`src/rtl/mdu_div_iter_pkg.sv`:
```
// Shared definitions for the iterative divide unit: operation encodings
// (funct3[1:0]) and the controller state encoding.
package mdu_div_iter_pkg;

    typedef enum logic [1:0] {
        ST_IDLE  = 2'd0,
        ST_CALC  = 2'd1,
        ST_FIXUP = 2'd2,
        ST_DONE  = 2'd3
    } state_t;

    localparam logic [1:0] MDU_OP_DIV  = 2'b00;
    localparam logic [1:0] MDU_OP_DIVU = 2'b01;
    localparam logic [1:0] MDU_OP_REM  = 2'b10;
    localparam logic [1:0] MDU_OP_REMU = 2'b11;

    // Low bit of the op code clear means a signed operation (DIV, REM).
    function automatic logic is_signed_op(input logic [1:0] op);
        return ~op[0];
    endfunction

endpackage

```
`src/rtl/mdu_div_iter_div_step.sv`:
```
// One restoring-division step: shifts the next dividend MSB (taken from the
// top of the quotient/dividend shifter) into the partial remainder, trial
// subtracts the divisor and retires one quotient bit into the shifter LSB.
module mdu_div_iter_div_step
    import mdu_div_iter_pkg::*;
#(
    parameter int XLEN = 32
) (
    input  logic [XLEN:0]   rem_in,
    input  logic [XLEN-1:0] quo_in,
    input  logic [XLEN-1:0] divisor,
    output logic [XLEN:0]   rem_out,
    output logic [XLEN-1:0] quo_out
);

    logic [XLEN:0]   shifted;
    logic [XLEN+1:0] trial;
    // The incoming remainder is always below the divisor, so its MSB is zero.
    logic            unused_rem_msb;

    assign unused_rem_msb = rem_in[XLEN];

    // Shift, trial subtract, and restore when the subtraction borrows.
    always_comb begin
        shifted = {rem_in[XLEN-1:0], quo_in[XLEN-1]};
        trial   = {1'b0, shifted} - {2'b00, divisor};
        if (trial[XLEN+1]) begin
            rem_out = shifted;
            quo_out = {quo_in[XLEN-2:0], 1'b0};
        end else begin
            rem_out = trial[XLEN:0];
            quo_out = {quo_in[XLEN-2:0], 1'b1};
        end
    end

endmodule

```
`src/rtl/mdu_div_iter.sv`:
```
// Iterative RV32M/RV64M divider (DIV, DIVU, REM, REMU). Works on operand
// magnitudes with a restoring algorithm retiring BPC quotient bits per
// cycle, then fixes signs in a single FIXUP cycle. Divide-by-zero and the
// signed overflow case are answered directly with one-cycle latency.
module mdu_div_iter
    import mdu_div_iter_pkg::*;
#(
    parameter int XLEN = 32,
    parameter int BPC  = 1
) (
    input  logic            clk,
    input  logic            rst_n,
    input  logic            start_i,
    input  logic [1:0]      op_i,
    input  logic [XLEN-1:0] dividend_i,
    input  logic [XLEN-1:0] divisor_i,
    input  logic            flush_i,
    output logic            busy_o,
    output logic            valid_o,
    output logic [XLEN-1:0] result_o
);

    localparam int K  = XLEN / BPC;
    localparam int CW = $clog2(K) + 1;
    localparam logic [XLEN-1:0] MIN_INT = {1'b1, {(XLEN-1){1'b0}}};

    state_t          state;
    logic [CW-1:0]   counter;
    logic [XLEN:0]   rem;
    logic [XLEN-1:0] quo;           // dividend shifts out of the top, quotient in at the bottom
    logic [XLEN-1:0] divisor_mag;
    logic            neg_q;
    logic            neg_r;
    logic            op_rem;
    logic            busy;
    logic            valid;
    logic [XLEN-1:0] result;

    // Combinational chain of BPC restoring steps per CALC cycle.
    logic [XLEN:0]   rem_chain [BPC+1];
    logic [XLEN-1:0] quo_chain [BPC+1];

    assign rem_chain[0] = rem;
    assign quo_chain[0] = quo;

    generate
        for (genvar gi = 0; gi < BPC; gi++) begin : g_step
            mdu_div_iter_div_step #(.XLEN(XLEN)) u_step (
                .rem_in  (rem_chain[gi]),
                .quo_in  (quo_chain[gi]),
                .divisor (divisor_mag),
                .rem_out (rem_chain[gi+1]),
                .quo_out (quo_chain[gi+1])
            );
        end
    endgenerate

    logic            sign_a;
    logic            sign_b;
    logic [XLEN-1:0] a_mag;
    logic [XLEN-1:0] b_mag;
    logic            div_zero;
    logic            overflow;
    logic [XLEN-1:0] q_fix;
    logic [XLEN-1:0] r_fix;

    // Operand decode for launch, and sign fixup of the finished quotient/remainder.
    // Negation is modulo 2^XLEN, so |MIN_INT| comes out as the unsigned magnitude.
    always_comb begin
        sign_a   = is_signed_op(op_i) & dividend_i[XLEN-1];
        sign_b   = is_signed_op(op_i) & divisor_i[XLEN-1];
        a_mag    = sign_a ? -dividend_i : dividend_i;
        b_mag    = sign_b ? -divisor_i  : divisor_i;
        div_zero = (divisor_i == '0);
        overflow = is_signed_op(op_i) && (dividend_i == MIN_INT) && (divisor_i == '1);
        q_fix    = neg_q ? -quo : quo;
        r_fix    = neg_r ? -rem[XLEN-1:0] : rem[XLEN-1:0];
    end

    // Controller: flush wins over everything, otherwise step through the FSM.
    always_ff @(posedge clk or negedge rst_n) begin
        if (!rst_n) begin
            state       <= ST_IDLE;
            counter     <= '0;
            rem         <= '0;
            quo         <= '0;
            divisor_mag <= '0;
            neg_q       <= 1'b0;
            neg_r       <= 1'b0;
            op_rem      <= 1'b0;
            busy        <= 1'b0;
            valid       <= 1'b0;
            result      <= '0;
        end else if (flush_i) begin
            state <= ST_IDLE;
            busy  <= 1'b0;
            valid <= 1'b0;
        end else begin
            case (state)
                ST_IDLE, ST_DONE: begin
                    valid <= 1'b0;
                    if (start_i) begin
                        if (div_zero) begin
                            result <= op_i[1] ? dividend_i : '1;
                            valid  <= 1'b1;
                            state  <= ST_DONE;
                        end else if (overflow) begin
                            result <= op_i[1] ? '0 : MIN_INT;
                            valid  <= 1'b1;
                            state  <= ST_DONE;
                        end else begin
                            divisor_mag <= b_mag;
                            quo         <= a_mag;
                            rem         <= '0;
                            neg_q       <= sign_a ^ sign_b;
                            neg_r       <= sign_a;
                            op_rem      <= op_i[1];
                            counter     <= CW'(K);
                            busy        <= 1'b1;
                            state       <= ST_CALC;
                        end
                    end else begin
                        state <= ST_IDLE;
                    end
                end
                ST_CALC: begin
                    rem     <= rem_chain[BPC];
                    quo     <= quo_chain[BPC];
                    counter <= counter - CW'(1);
                    if (counter == CW'(1)) begin
                        state <= ST_FIXUP;
                    end
                end
                ST_FIXUP: begin
                    result <= op_rem ? r_fix : q_fix;
                    busy   <= 1'b0;
                    valid  <= 1'b1;
                    state  <= ST_DONE;
                end
                default: begin
                    state <= ST_IDLE;
                end
            endcase
        end
    end

    assign busy_o   = busy;
    assign valid_o  = valid;
    assign result_o = result;

endmodule
```
`config.mk`:
```
export PLATFORM = asap7
export DESIGN_NAME = mdu_div_iter
export DESIGN_NICKNAME = d
export VERILOG_FILES = /design/src/rtl/mdu_div_iter_pkg.sv /design/src/rtl/mdu_div_iter_div_step.sv /design/src/rtl/mdu_div_iter.sv
export SDC_FILE = /design/constraint.sdc
export NUM_CORES = 1
export LEC_CHECK = 0
export BUFFER_PORTS_ARGS = -buffer_cell BUFx2_ASAP7_75t_R
export CAP_MARGIN = 20
export CORE_MARGIN = 1.2
export CORE_UTILIZATION = 45
export CORNER = TC
export CTS_CLUSTER_SIZE = 16
export DETAILED_ROUTE_END_ITERATION = 16
export GPL_ROUTABILITY_DRIVEN = 0
export PLACE_DENSITY_LB_ADDON = 0.25
export SYNTH_ARGS = -nofsm -noshare
export SYNTH_HDL_FRONTEND = slang
export SYNTH_SLANG_ARGS = --single-unit
```
`constraint.sdc`:
```
# times in ps, capacitances in fF
create_clock -name clk -period 440 [get_ports clk]
set_input_delay 0 -clock clk [delete_from_list [all_inputs] [get_ports clk]]
set_output_delay 0 -clock clk [all_outputs]
set_load 1 [all_outputs]
```
==> results.cfg, run 1 <==
[floorplan]
die_w_um = 22.84
die_area_um2 = 521.8
fp-row-count = 75
fp.dieH_um = 22.84
core_area_um2 = 412.3
initial_core_util_pct = 45.62
io_pins = 104

[pwr]
peakVddDrop_mv = 4.296
power.share.clock_pct = 12.4
p_sw_share_pct = 39.06
p_comb_share_pct = 63.3
power_density_nw_per_um2 = 13750
seqPwrFrac_pct = 24.2
p_int_w = 0.001951
power_w = 0.003203
p_leak_nw = 194.5
p_switching_w = 0.001251

[detailed_routing]
vias = 15810
first_pass_iters = 4
route.detailed.drc = 0
viasPerCell = 7.472
drt.antenna.violating_nets = 0
totalWireLength_um = 4749
post_drt_wl_per_cell_um = 2.244
drtIter0Drc = 450

[worst_setup_path]
cp_data_arrival_time_ps = 525
ff2ff_setup_slack_ps = -6
startpoint_type = register
critPathRequiredTime_ps = 519
crit_type = register to register
worstPathMaxFanout = 4
crit_path_end_kind = register
reg2reg_depth = 13

[synthesis]
syn_area_um2 = 188.1
async_flop_share_pct = 100.0
ys.flop_type = DFFASRHQNx1
ys_top_cells_by_area = DFFASRHQNx1 (28%), XNOR2x2 (11%), AO21x1 (5.8%)
yosys_warnings = 1
ys_types = 48
ys_ff_latch = 141
yosysTopAreaCellShare_pct = 28.42
netlist.top_cell.by_area = DFFASRHQNx1
syn_avg_cell_area_um2 = 0.1310
seq_area_frac_synth_pct = 28.42
synthCells = 1435

[timing]
min_period_ps = 446.2
fin_crit_sh_pct = 101.4
setup_slack_ps = -6.219
setup_viol = 4
hold_viol_final = 0
worst_pin_slew_ps = 147.8
finalClockSkew_ps = 5.854
timing.slew.headroom_pct = 53.82
max_freq_ghz = 2.241
rsz0062_at_grt = true
slew_violations = 0

[placed_design]
hpwl_um = 3476
placedCellCount = 1853
numPortBuffers = 103

[clock_tree]
cts_made_buffers = 17
path_clk_slew_ps = 17
clk_path_buf_depth = 2
cts_root_buffer = BUFx4
htreeDepth = 4
clock-sinks = 141
clk_latency_ps = 88
tritoncts = built

[min_path]
hp-class = input pin to register
holdPathStages = 6

[outcome]
violations = setup timing
status = complete, but fails checks

[finish]
drive_above_1_share_pct = 50.71
diodes = 0
instances_no_fill = 2116
final_nets = 2024
synthToLayoutAreaGrowth_pct = 23.87
layout_commonest_cell = BUFx2
final_cell_mix = BUFx2 (327), DFFASRHQNx1 (141), TIEHIx1 (141)

[grt]
grt_pass1_vias = 13940
grtUsageTotal_pct = 10.74
grt_start_max_net_pins = 74
grt_remaining_overflow = 0
grt_pass1_wl_um = 7356

[job]
maxCapViolations = 0
## final timing paths
path                                       end            from
worst max-delay path                   rem[26]  divisor_mag[0]
worst min-delay path                   quo[21]  dividend_i[21]
worst max register to register         rem[26]  divisor_mag[0]
worst min register to register    result_o[20]    result_o[20]
max in group asynchronous       divisor_mag[5]           rst_n
min in group asynchronous              quo[24]           rst_n
## kinds of logic after synthesis
logic type | synth area share [%]
AND/OR/NAND/NOR | 20.72
XOR/XNOR | 15.22
buffers and inverters | 7.241
flip-flops | 28.42
other | 0.02326
AO/OA/AOI/OAI | 26.66
adder cells (fa/ha/maj) | 1.713
## flip-flops by register name (all words and copies together) (netlist names)
| signal | count |
|---|---|
| divisor_mag | 32 |
| quo | 32 |
| rem | 32 |
| result_o | 32 |
| counter | 6 |
| state | 2 |
| busy_o | 1 |
| neg_q | 1 |
| neg_r | 1 |
| op_rem | 1 |
| valid_o | 1 |
## layout make-up
| type | count | area, um^2 |
|---|---|---|
| fillers | 2222 | 179.3 |
| repair buffers | 448 | 35.14 |
| clock buffers | 30 | 5.380 |
| well taps | 150 | 4.374 |
| flip-flops and latches | 141 | 53.45 |
| clock inverters | 2 | 0.1458 |
| inverters | 150 | 6.721 |
| multi-input cells | 1054 | 121.6 |
| tie cells | 141 | 6.167 |
## power groups by stage
stage                     logic, W  registers, W  clock network [W]
final                      0.00203      0.000775           0.000399
after global routing       0.00211      0.000787           0.000413
after CTS                  0.00199      0.000772           0.000402
after detailed placement   0.00193      0.000780                  0
after global placement     0.00192      0.000777                  0
after floorplan            0.00157      0.000758                  0
## per-stage QoR
step	worst slack (ps)	cell area [um^2]	util [%]	hold slack, ps	setup TNS (ps)
6_report	-6.219	232.9	56.51	2.602	-10.67
5_1_grt	-19.40	232.9	56.51	0.1079	-101.8
4_1_cts	-6.659	231.7	56.21	0.05829	-17.53
3_5_place_dp	-2.524	209.6	50.85	35.10	-7.135
3_3_place_gp	-1.130	209.6	50.85	35.16	-1.130
2_1_floorplan	-1.036	194.2	-	-21.16	-1.036
## cell usage after synthesis (23+ instances only)
| library cell | instances |
|---|---|
| DFFASRHQNx1 | 141 |
| INVx1 | 139 |
| XNOR2x2 | 127 |
| AO21x1 | 125 |
| AND2x2 | 108 |
| OA21x2 | 81 |
| BUFx2 | 75 |
| NAND2x1 | 68 |
| AND3x1 | 64 |
| OR3x1 | 63 |
| AOI21x1 | 43 |
| AO32x1 | 39 |
| OA211x2 | 38 |
| XOR2x2 | 34 |
| OA222x2 | 33 |
| OAI21x1 | 33 |
| OR2x2 | 31 |
| AND4x1 | 23 |
| MAJx2 | 23 |
## metal layers
layer	vias to the layer above	global-route usage (%)	wire length [um]	part of all wire [%]
M7	-	0	0	0
M2	8833	26.74	1887	40
M1	5943	-	-	-
M3	964	21.31	2295	48
M5	0	1.993	78	1.6
M4	70	2.187	487	10
M6	0	0	0	0
## repair_timing
action,4_1_cts,5_1_grt
hold endpoints to repair,181,2
pin swaps,4,10
setup endpoints to repair,4,23
cloned,0,1
hold buffers,220,2
setup buffers,4,4
## worst max-delay path, stage by stage, from the launching register on
cell and delay [ps]:
DFFASRHQNx1 65, INVx1 20, NAND2x1 14, FAx1 29, INVx1 16, MAJx2 31, AO221x1 31, OA211x2 40
OR3x1 40, AO211x2 29, AO221x1 32, XNOR2x2 29, OR3x1 30, AO32x1 30
No activity file was read; power rests on OpenSTA's default activity.
==> run 2: changes to the inputs <==
--- a/config.mk
+++ b/config.mk
@@ -7,8 +7,10 @@
 export LEC_CHECK = 0
 export BUFFER_PORTS_ARGS = -buffer_cell BUFx2_ASAP7_75t_R
 export CAP_MARGIN = 20
+export CELL_PAD_IN_SITES_DETAIL_PLACEMENT = 1
+export CELL_PAD_IN_SITES_GLOBAL_PLACEMENT = 2
 export CORE_MARGIN = 1.2
-export CORE_UTILIZATION = 45
+export CORE_UTILIZATION = 37
 export CORNER = TC
 export CTS_CLUSTER_SIZE = 16
 export DETAILED_ROUTE_END_ITERATION = 16
==> run 2 against run 1 <==
Against the previous run:
- the run still ends with setup timing unresolved
- count of clock-buffer cells in the layout fell by 2
- combinational power barely moved
- via count fell by 0.83%
- critical endpoint is now rem[20]
- largest cell class unchanged
- largest power group unchanged
==> results.cfg, run 2 (synthesis results as in run 1) <==
[clock_tree]
path_clk_slew_ps = 13
clk_path_buf_depth = 2
cts_root_buffer = BUFx8
cts_made_buffers = 17
tritoncts = built
clk_latency_ps = 84
htreeDepth = 4
clock-sinks = 141

[worst_setup_path]
cp_data_arrival_time_ps = 523
critPathRequiredTime_ps = 513
crit_type = register to register
ff2ff_setup_slack_ps = -10
slowest_stage = DFFASRHQNx1
crit_path_end_kind = register
startpoint_type = register
max_stage_delay_ps = 60
crit_chain = INVx1 > NAND2x1 > FAx1 > INVx1 > MAJx2 > AO221x1 > OA211x2 > OR5x1 > AND3x1 > AO221x1 > XNOR2x2 > OR3x1 > AO32x1
worstPathMaxFanout = 3

[timing]
hold_viol_final = 0
fin_crit_sh_pct = 102.3
worst_pin_slew_ps = 176.8
min_period_ps = 450.2
rsz0062_at_grt = true
setup_viol = 6
finalClockSkew_ps = 9.406
slew_violations = 0
setup_slack_ps = -10.19
max_freq_ghz = 2.221
timing.slew.headroom_pct = 44.74

[outcome]
violations = setup timing
status = complete, but fails checks

[pwr]
power_density_nw_per_um2 = 14250
peakVddDrop_mv = 4.270
p_leak_nw = 197.9

[detailed_routing]
drt-m2-wl_um = 2262
route.detailed.drc = 0
totalWireLength_um = 5310
post_drt_wl_per_cell_um = 2.515
vias = 15680
wl_m4_um = 410
drtIter0Drc = 389
viasPerCell = 7.427
wl_m3_um = 2534
top_layer = M5
drt.antenna.violating_nets = 0
first_pass_iters = 4

[placed_design]
hpwl_um = 3911
numPortBuffers = 103
placedInstanceArea_um2 = 211.0

[floorplan]
fp-row-count = 82
initial_core_util_pct = 37.81
fp.dieH_um = 24.94
io_pins = 104
die_area_um2 = 622.2
die_w_um = 24.94
core_area_um2 = 497.4

[grt]
grt_remaining_overflow = 0
grt_pass1_wl_um = 8033
grt_start_max_net_pins = 75
grtUsageTotal_pct = 10.40
grt_pass1_vias = 14400

[finish]
fill_cells = 3445
drive_above_1_share_pct = 50.08
diodes = 0
design_area_um2 = 234.1
final_cell_mix = BUFx2 (295), DFFASRHQNx1 (141), TIEHIx1 (141)
final_nets = 2006
synthToLayoutAreaGrowth_pct = 24.46
finish.utilization_pct = 47.06
layout_commonest_cell = BUFx2

[job]
maxCapViolations = 0

[min_path]
hp-class = input pin to register
==> run 2: cell types whose count changed in the layout (fill, tap and decap cells not counted), sizes merged <==
cell / change
BUF: -20
INV: +1
==> run 2: timing repair <==
item / CTS / global route
setup buffers: 5 / 6
hold buffers: 192 / 0
hold endpoints to repair: 172 / 0
endpoints found under the setup margin: 8 / 15
gates cloned: 0 / 2
pin swaps: 3 / 13
==> run 2: where the power goes <==
group	switching, W	internal [W]	leakage [nW]
Clock	0.000171	0.000335	11.1
Combinational	0.000929	0.00113	163
Sequential	0.000187	0.000587	23.6
==> run 2: worst max-delay path, delay by kind of cell, from the launching register on <==
kind	cells	cell delay, ps
DFF	1	60
adders and majority gates	2	63
AOI/OAI and AO/OA	4	140
buffers and inverters	2	35
and+or+nand+nor	4	109
xor gates and xnor gates	1	32
==> run 2: final timing paths <==
| kind | start | endpoint | cells after the start |
|---|---|---|---|
| min | op_i[1] | op_rem | 3 |
| max in group asynchronous | rst_n | divisor_mag[24] | 6 |
| min in group asynchronous | rst_n | quo[11] | 6 |
| min reg2reg | valid_o | valid_o | 1 |
| max reg2reg | divisor_mag[0] | rem[20] | 13 |
| max | divisor_mag[0] | rem[20] | 13 |
==> run 2: metrics by stage <==
stage / setup TNS [ps] / total power [W] / hold WS (ps) / setup slack, ps / instances
after detailed placement: -14.36 / 0.002755 / 34.00 / -4.825 / 1875
after global routing: -189.9 / 0.003465 / 1.380 / -26.13 / 2111
after global placement: -3.149 / 0.002738 / 35.60 / -2.379 / 1875
after CTS: -14.61 / 0.003314 / 0.2146 / -4.674 / 2103
final: -39.50 / 0.003335 / 5.803 / -10.19 / 2111
after floorplan: -1.036 / 0.002329 / -21.16 / -1.036 / 1575
==> run 2: layout make-up <==
type	count	area (um^2)	area share, %
tie cells	141	6.167	2.635
clock buffers	28	7.086	3.027
clock inverters	3	0.2333	0.09967
flip-flops and latches	141	53.45	22.84
well taps	164	4.782	2.043
inverters	150	6.736	2.878
multi-input cells	1054	121.2	51.78
repair buffers	430	34.41	14.70
==> run 2: per-layer routing <==
layer,vias up,global-route usage [%]
M7,-,0
M6,0,0
M5,0,2.151
M4,62,2.516
M3,749,20.49
M2,8965,25.56
M1,5902,-
==> run 3: changes to the inputs <==
--- a/config.mk
+++ b/config.mk
@@ -15,7 +15,7 @@
 export CTS_CLUSTER_SIZE = 16
 export DETAILED_ROUTE_END_ITERATION = 16
 export GPL_ROUTABILITY_DRIVEN = 0
-export PLACE_DENSITY_LB_ADDON = 0.25
+export PLACE_DENSITY = 0.89
 export SYNTH_ARGS = -nofsm -noshare
 export SYNTH_HDL_FRONTEND = slang
 export SYNTH_SLANG_ARGS = --single-unit
==> run 3 against run 2 <==
Against the previous run:
- the run still ends with setup timing unresolved
- critical path type unchanged
- non-clock buffer count decreased by 31
- die area unchanged
- largest power group unchanged
- via count up 2.3%
- critical endpoint is now rem[26]
- global-route usage hardly changed
==> results.cfg, run 3 (synthesis results as in run 1) <==
[detailed_routing]
drt.antenna.violating_nets = 0
viasPerCell = 7.710
post_drt_wl_per_cell_um = 2.568
route.detailed.drc = 0
totalWireLength_um = 5345
vias = 16040
first_pass_iters = 4
drtIter0Drc = 452

[worst_setup_path]
startpoint_type = register
critPathRequiredTime_ps = 511
reg2reg_depth = 12
crit_path_end_kind = register
ff2ff_setup_slack_ps = -7
slowest_stage = DFFASRHQNx1
worstPathMaxFanout = 5
max_stage_delay_ps = 74
crit_type = register to register
crit_chain = NAND2x1 > FAx1 > INVx1 > MAJx2 > AO221x1 > OA211x2 > OR3x1 > AO211x2 > AO221x1 > XNOR2x2 > OR3x1 > AO32x1
r2r-start = quo[31]
r2r_end = rem[26]
cp_data_arrival_time_ps = 518

[grt]
grt_start_max_net_pins = 81
grt_pass1_wl_um = 8158
grt_pass1_vias = 14900
grtUsageTotal_pct = 10.35
grt_remaining_overflow = 0

[timing]
setup_slack_ps = -6.744
hold_viol_final = 0
timing.slew.headroom_pct = 28.59
hold_slack_ps = 0.8380
worst_pin_slew_ps = 228.5
rsz0062_at_grt = true
slew_violations = 0
max_freq_ghz = 2.238
min_period_ps = 446.7
finalClockSkew_ps = 6.580
fin_crit_sh_pct = 101.5
setup_viol = 4
fin_tns_setup_ps = -16.90

[pwr]
peakVddDrop_mv = 4.225
p_comb_share_pct = 61.1
p_sw_share_pct = 38.97
p_leak_nw = 193.4
seqPwrFrac_pct = 23.6
power_w = 0.003311
p_switching_w = 0.001290
p_int_w = 0.002020
power.share.clock_pct = 15.3
power_density_nw_per_um2 = 14320

[finish]
diodes = 0
design_area_um2 = 231.2
drive_above_1_share_pct = 49.40
final_cell_mix = BUFx2 (282), DFFASRHQNx1 (141), TIEHIx1 (141)
synthToLayoutAreaGrowth_pct = 22.95
layout_commonest_cell = BUFx2
final_nets = 1975

[clock_tree]
cts_root_buffer = BUFx8
clock-sinks = 141
tritoncts = built
htreeDepth = 4
cts_made_buffers = 17
clk_latency_ps = 81
clk_path_buf_depth = 2
path_clk_slew_ps = 13

[placed_design]
placedInstanceArea_um2 = 210.4
numPortBuffers = 103
hpwl_um = 3866
preCtsSetupSlack_ps = -1.977

[min_path]
hp-class = input pin to asynchronous set/reset pin

[floorplan]
die_area_um2 = 622.2
io_pins = 104
core_area_um2 = 497.4
die_w_um = 24.94
initial_core_util_pct = 37.81
fp-row-count = 82
fp.dieH_um = 24.94

[outcome]
violations = setup timing
status = complete, but fails checks

[job]
maxCapViolations = 0
## run 3: cell types whose count changed in the layout (fill, tap and decap cells not counted), sizes merged
cell	delta
BUF	-30
## run 3: power by group through the flow
stage | Clock [W] | Combinational (W) | Sequential, W
after global routing | 0.000520 | 0.00211 | 0.000795
after detailed placement | 0 | 0.00196 | 0.000785
after CTS | 0.000510 | 0.00201 | 0.000778
after global placement | 0 | 0.00194 | 0.000780
final | 0.000507 | 0.00202 | 0.000781
after floorplan | 0 | 0.00157 | 0.000758
## run 3: worst max-delay path, delay by kind of cell (launching register included)
| kind | cells | cell delay (ps) |
|---|---|---|
| XOR/XNOR | 1 | 30 |
| adder cells (fa/ha/maj) | 2 | 61 |
| AND/OR/NAND/NOR | 3 | 89 |
| AO/OA/AOI/OAI | 5 | 165 |
| buffers and inverters | 1 | 16 |
| flip-flops | 1 | 74 |
## run 3: metrics by stage
stage	std cells	util, %
2_1_floorplan	1575	-
3_3_place_gp	1869	42.30
3_5_place_dp	1869	42.30
4_1_cts	2081	46.44
5_1_grt	2081	46.49
6_report	2081	46.49
## run 3: how the worst max path moves through the flow
stage,from,end,slack [ps],cells past startpoint
3_5_place_dp,divisor_mag[0],rem[28],-2,14
6_report,quo[31],rem[26],-7,12
3_3_place_gp,quo[31],rem[28],1,13
2_1_floorplan,divisor_mag[0],rem[20],-1,13
4_1_cts,divisor_mag[0],rem[20],-7,13
5_1_grt,quo[31],rem[26],-16,12
## run 3: final cells by class
| class | instances | area, um^2 |
|---|---|---|
| Inverter | 150 | 6.736 |
| Fill cell | 3331 | 266.1 |
| Timing Repair Buffer | 399 | 31.65 |
| Multi-Input combinational cell | 1054 | 121.1 |
| Sequential cell | 141 | 53.45 |
| Tap cell | 164 | 4.782 |
| Tie cell | 141 | 6.167 |
| Clock inverter | 3 | 0.2187 |
| Clock buffer | 29 | 7.086 |
## run 3: timing repair
item	CTS	global route
hold buffers	177	0
pin swaps	1	5
setup buffers	3	0
cloned	0	0
endpoints found under the setup margin	7	18
hold endpoints to repair	183	0
## run 3: metal layers
metal | up-vias | wire length, um | global-route usage (%)
M4 | 103 | 586 | 2.516
M6 | 0 | 0 | 0
M7 | - | 0 | 0
M1 | 5843 | - | -
M5 | 0 | 132 | 2.281
M2 | 9032 | 2032 | 24.77
M3 | 1066 | 2594 | 20.84
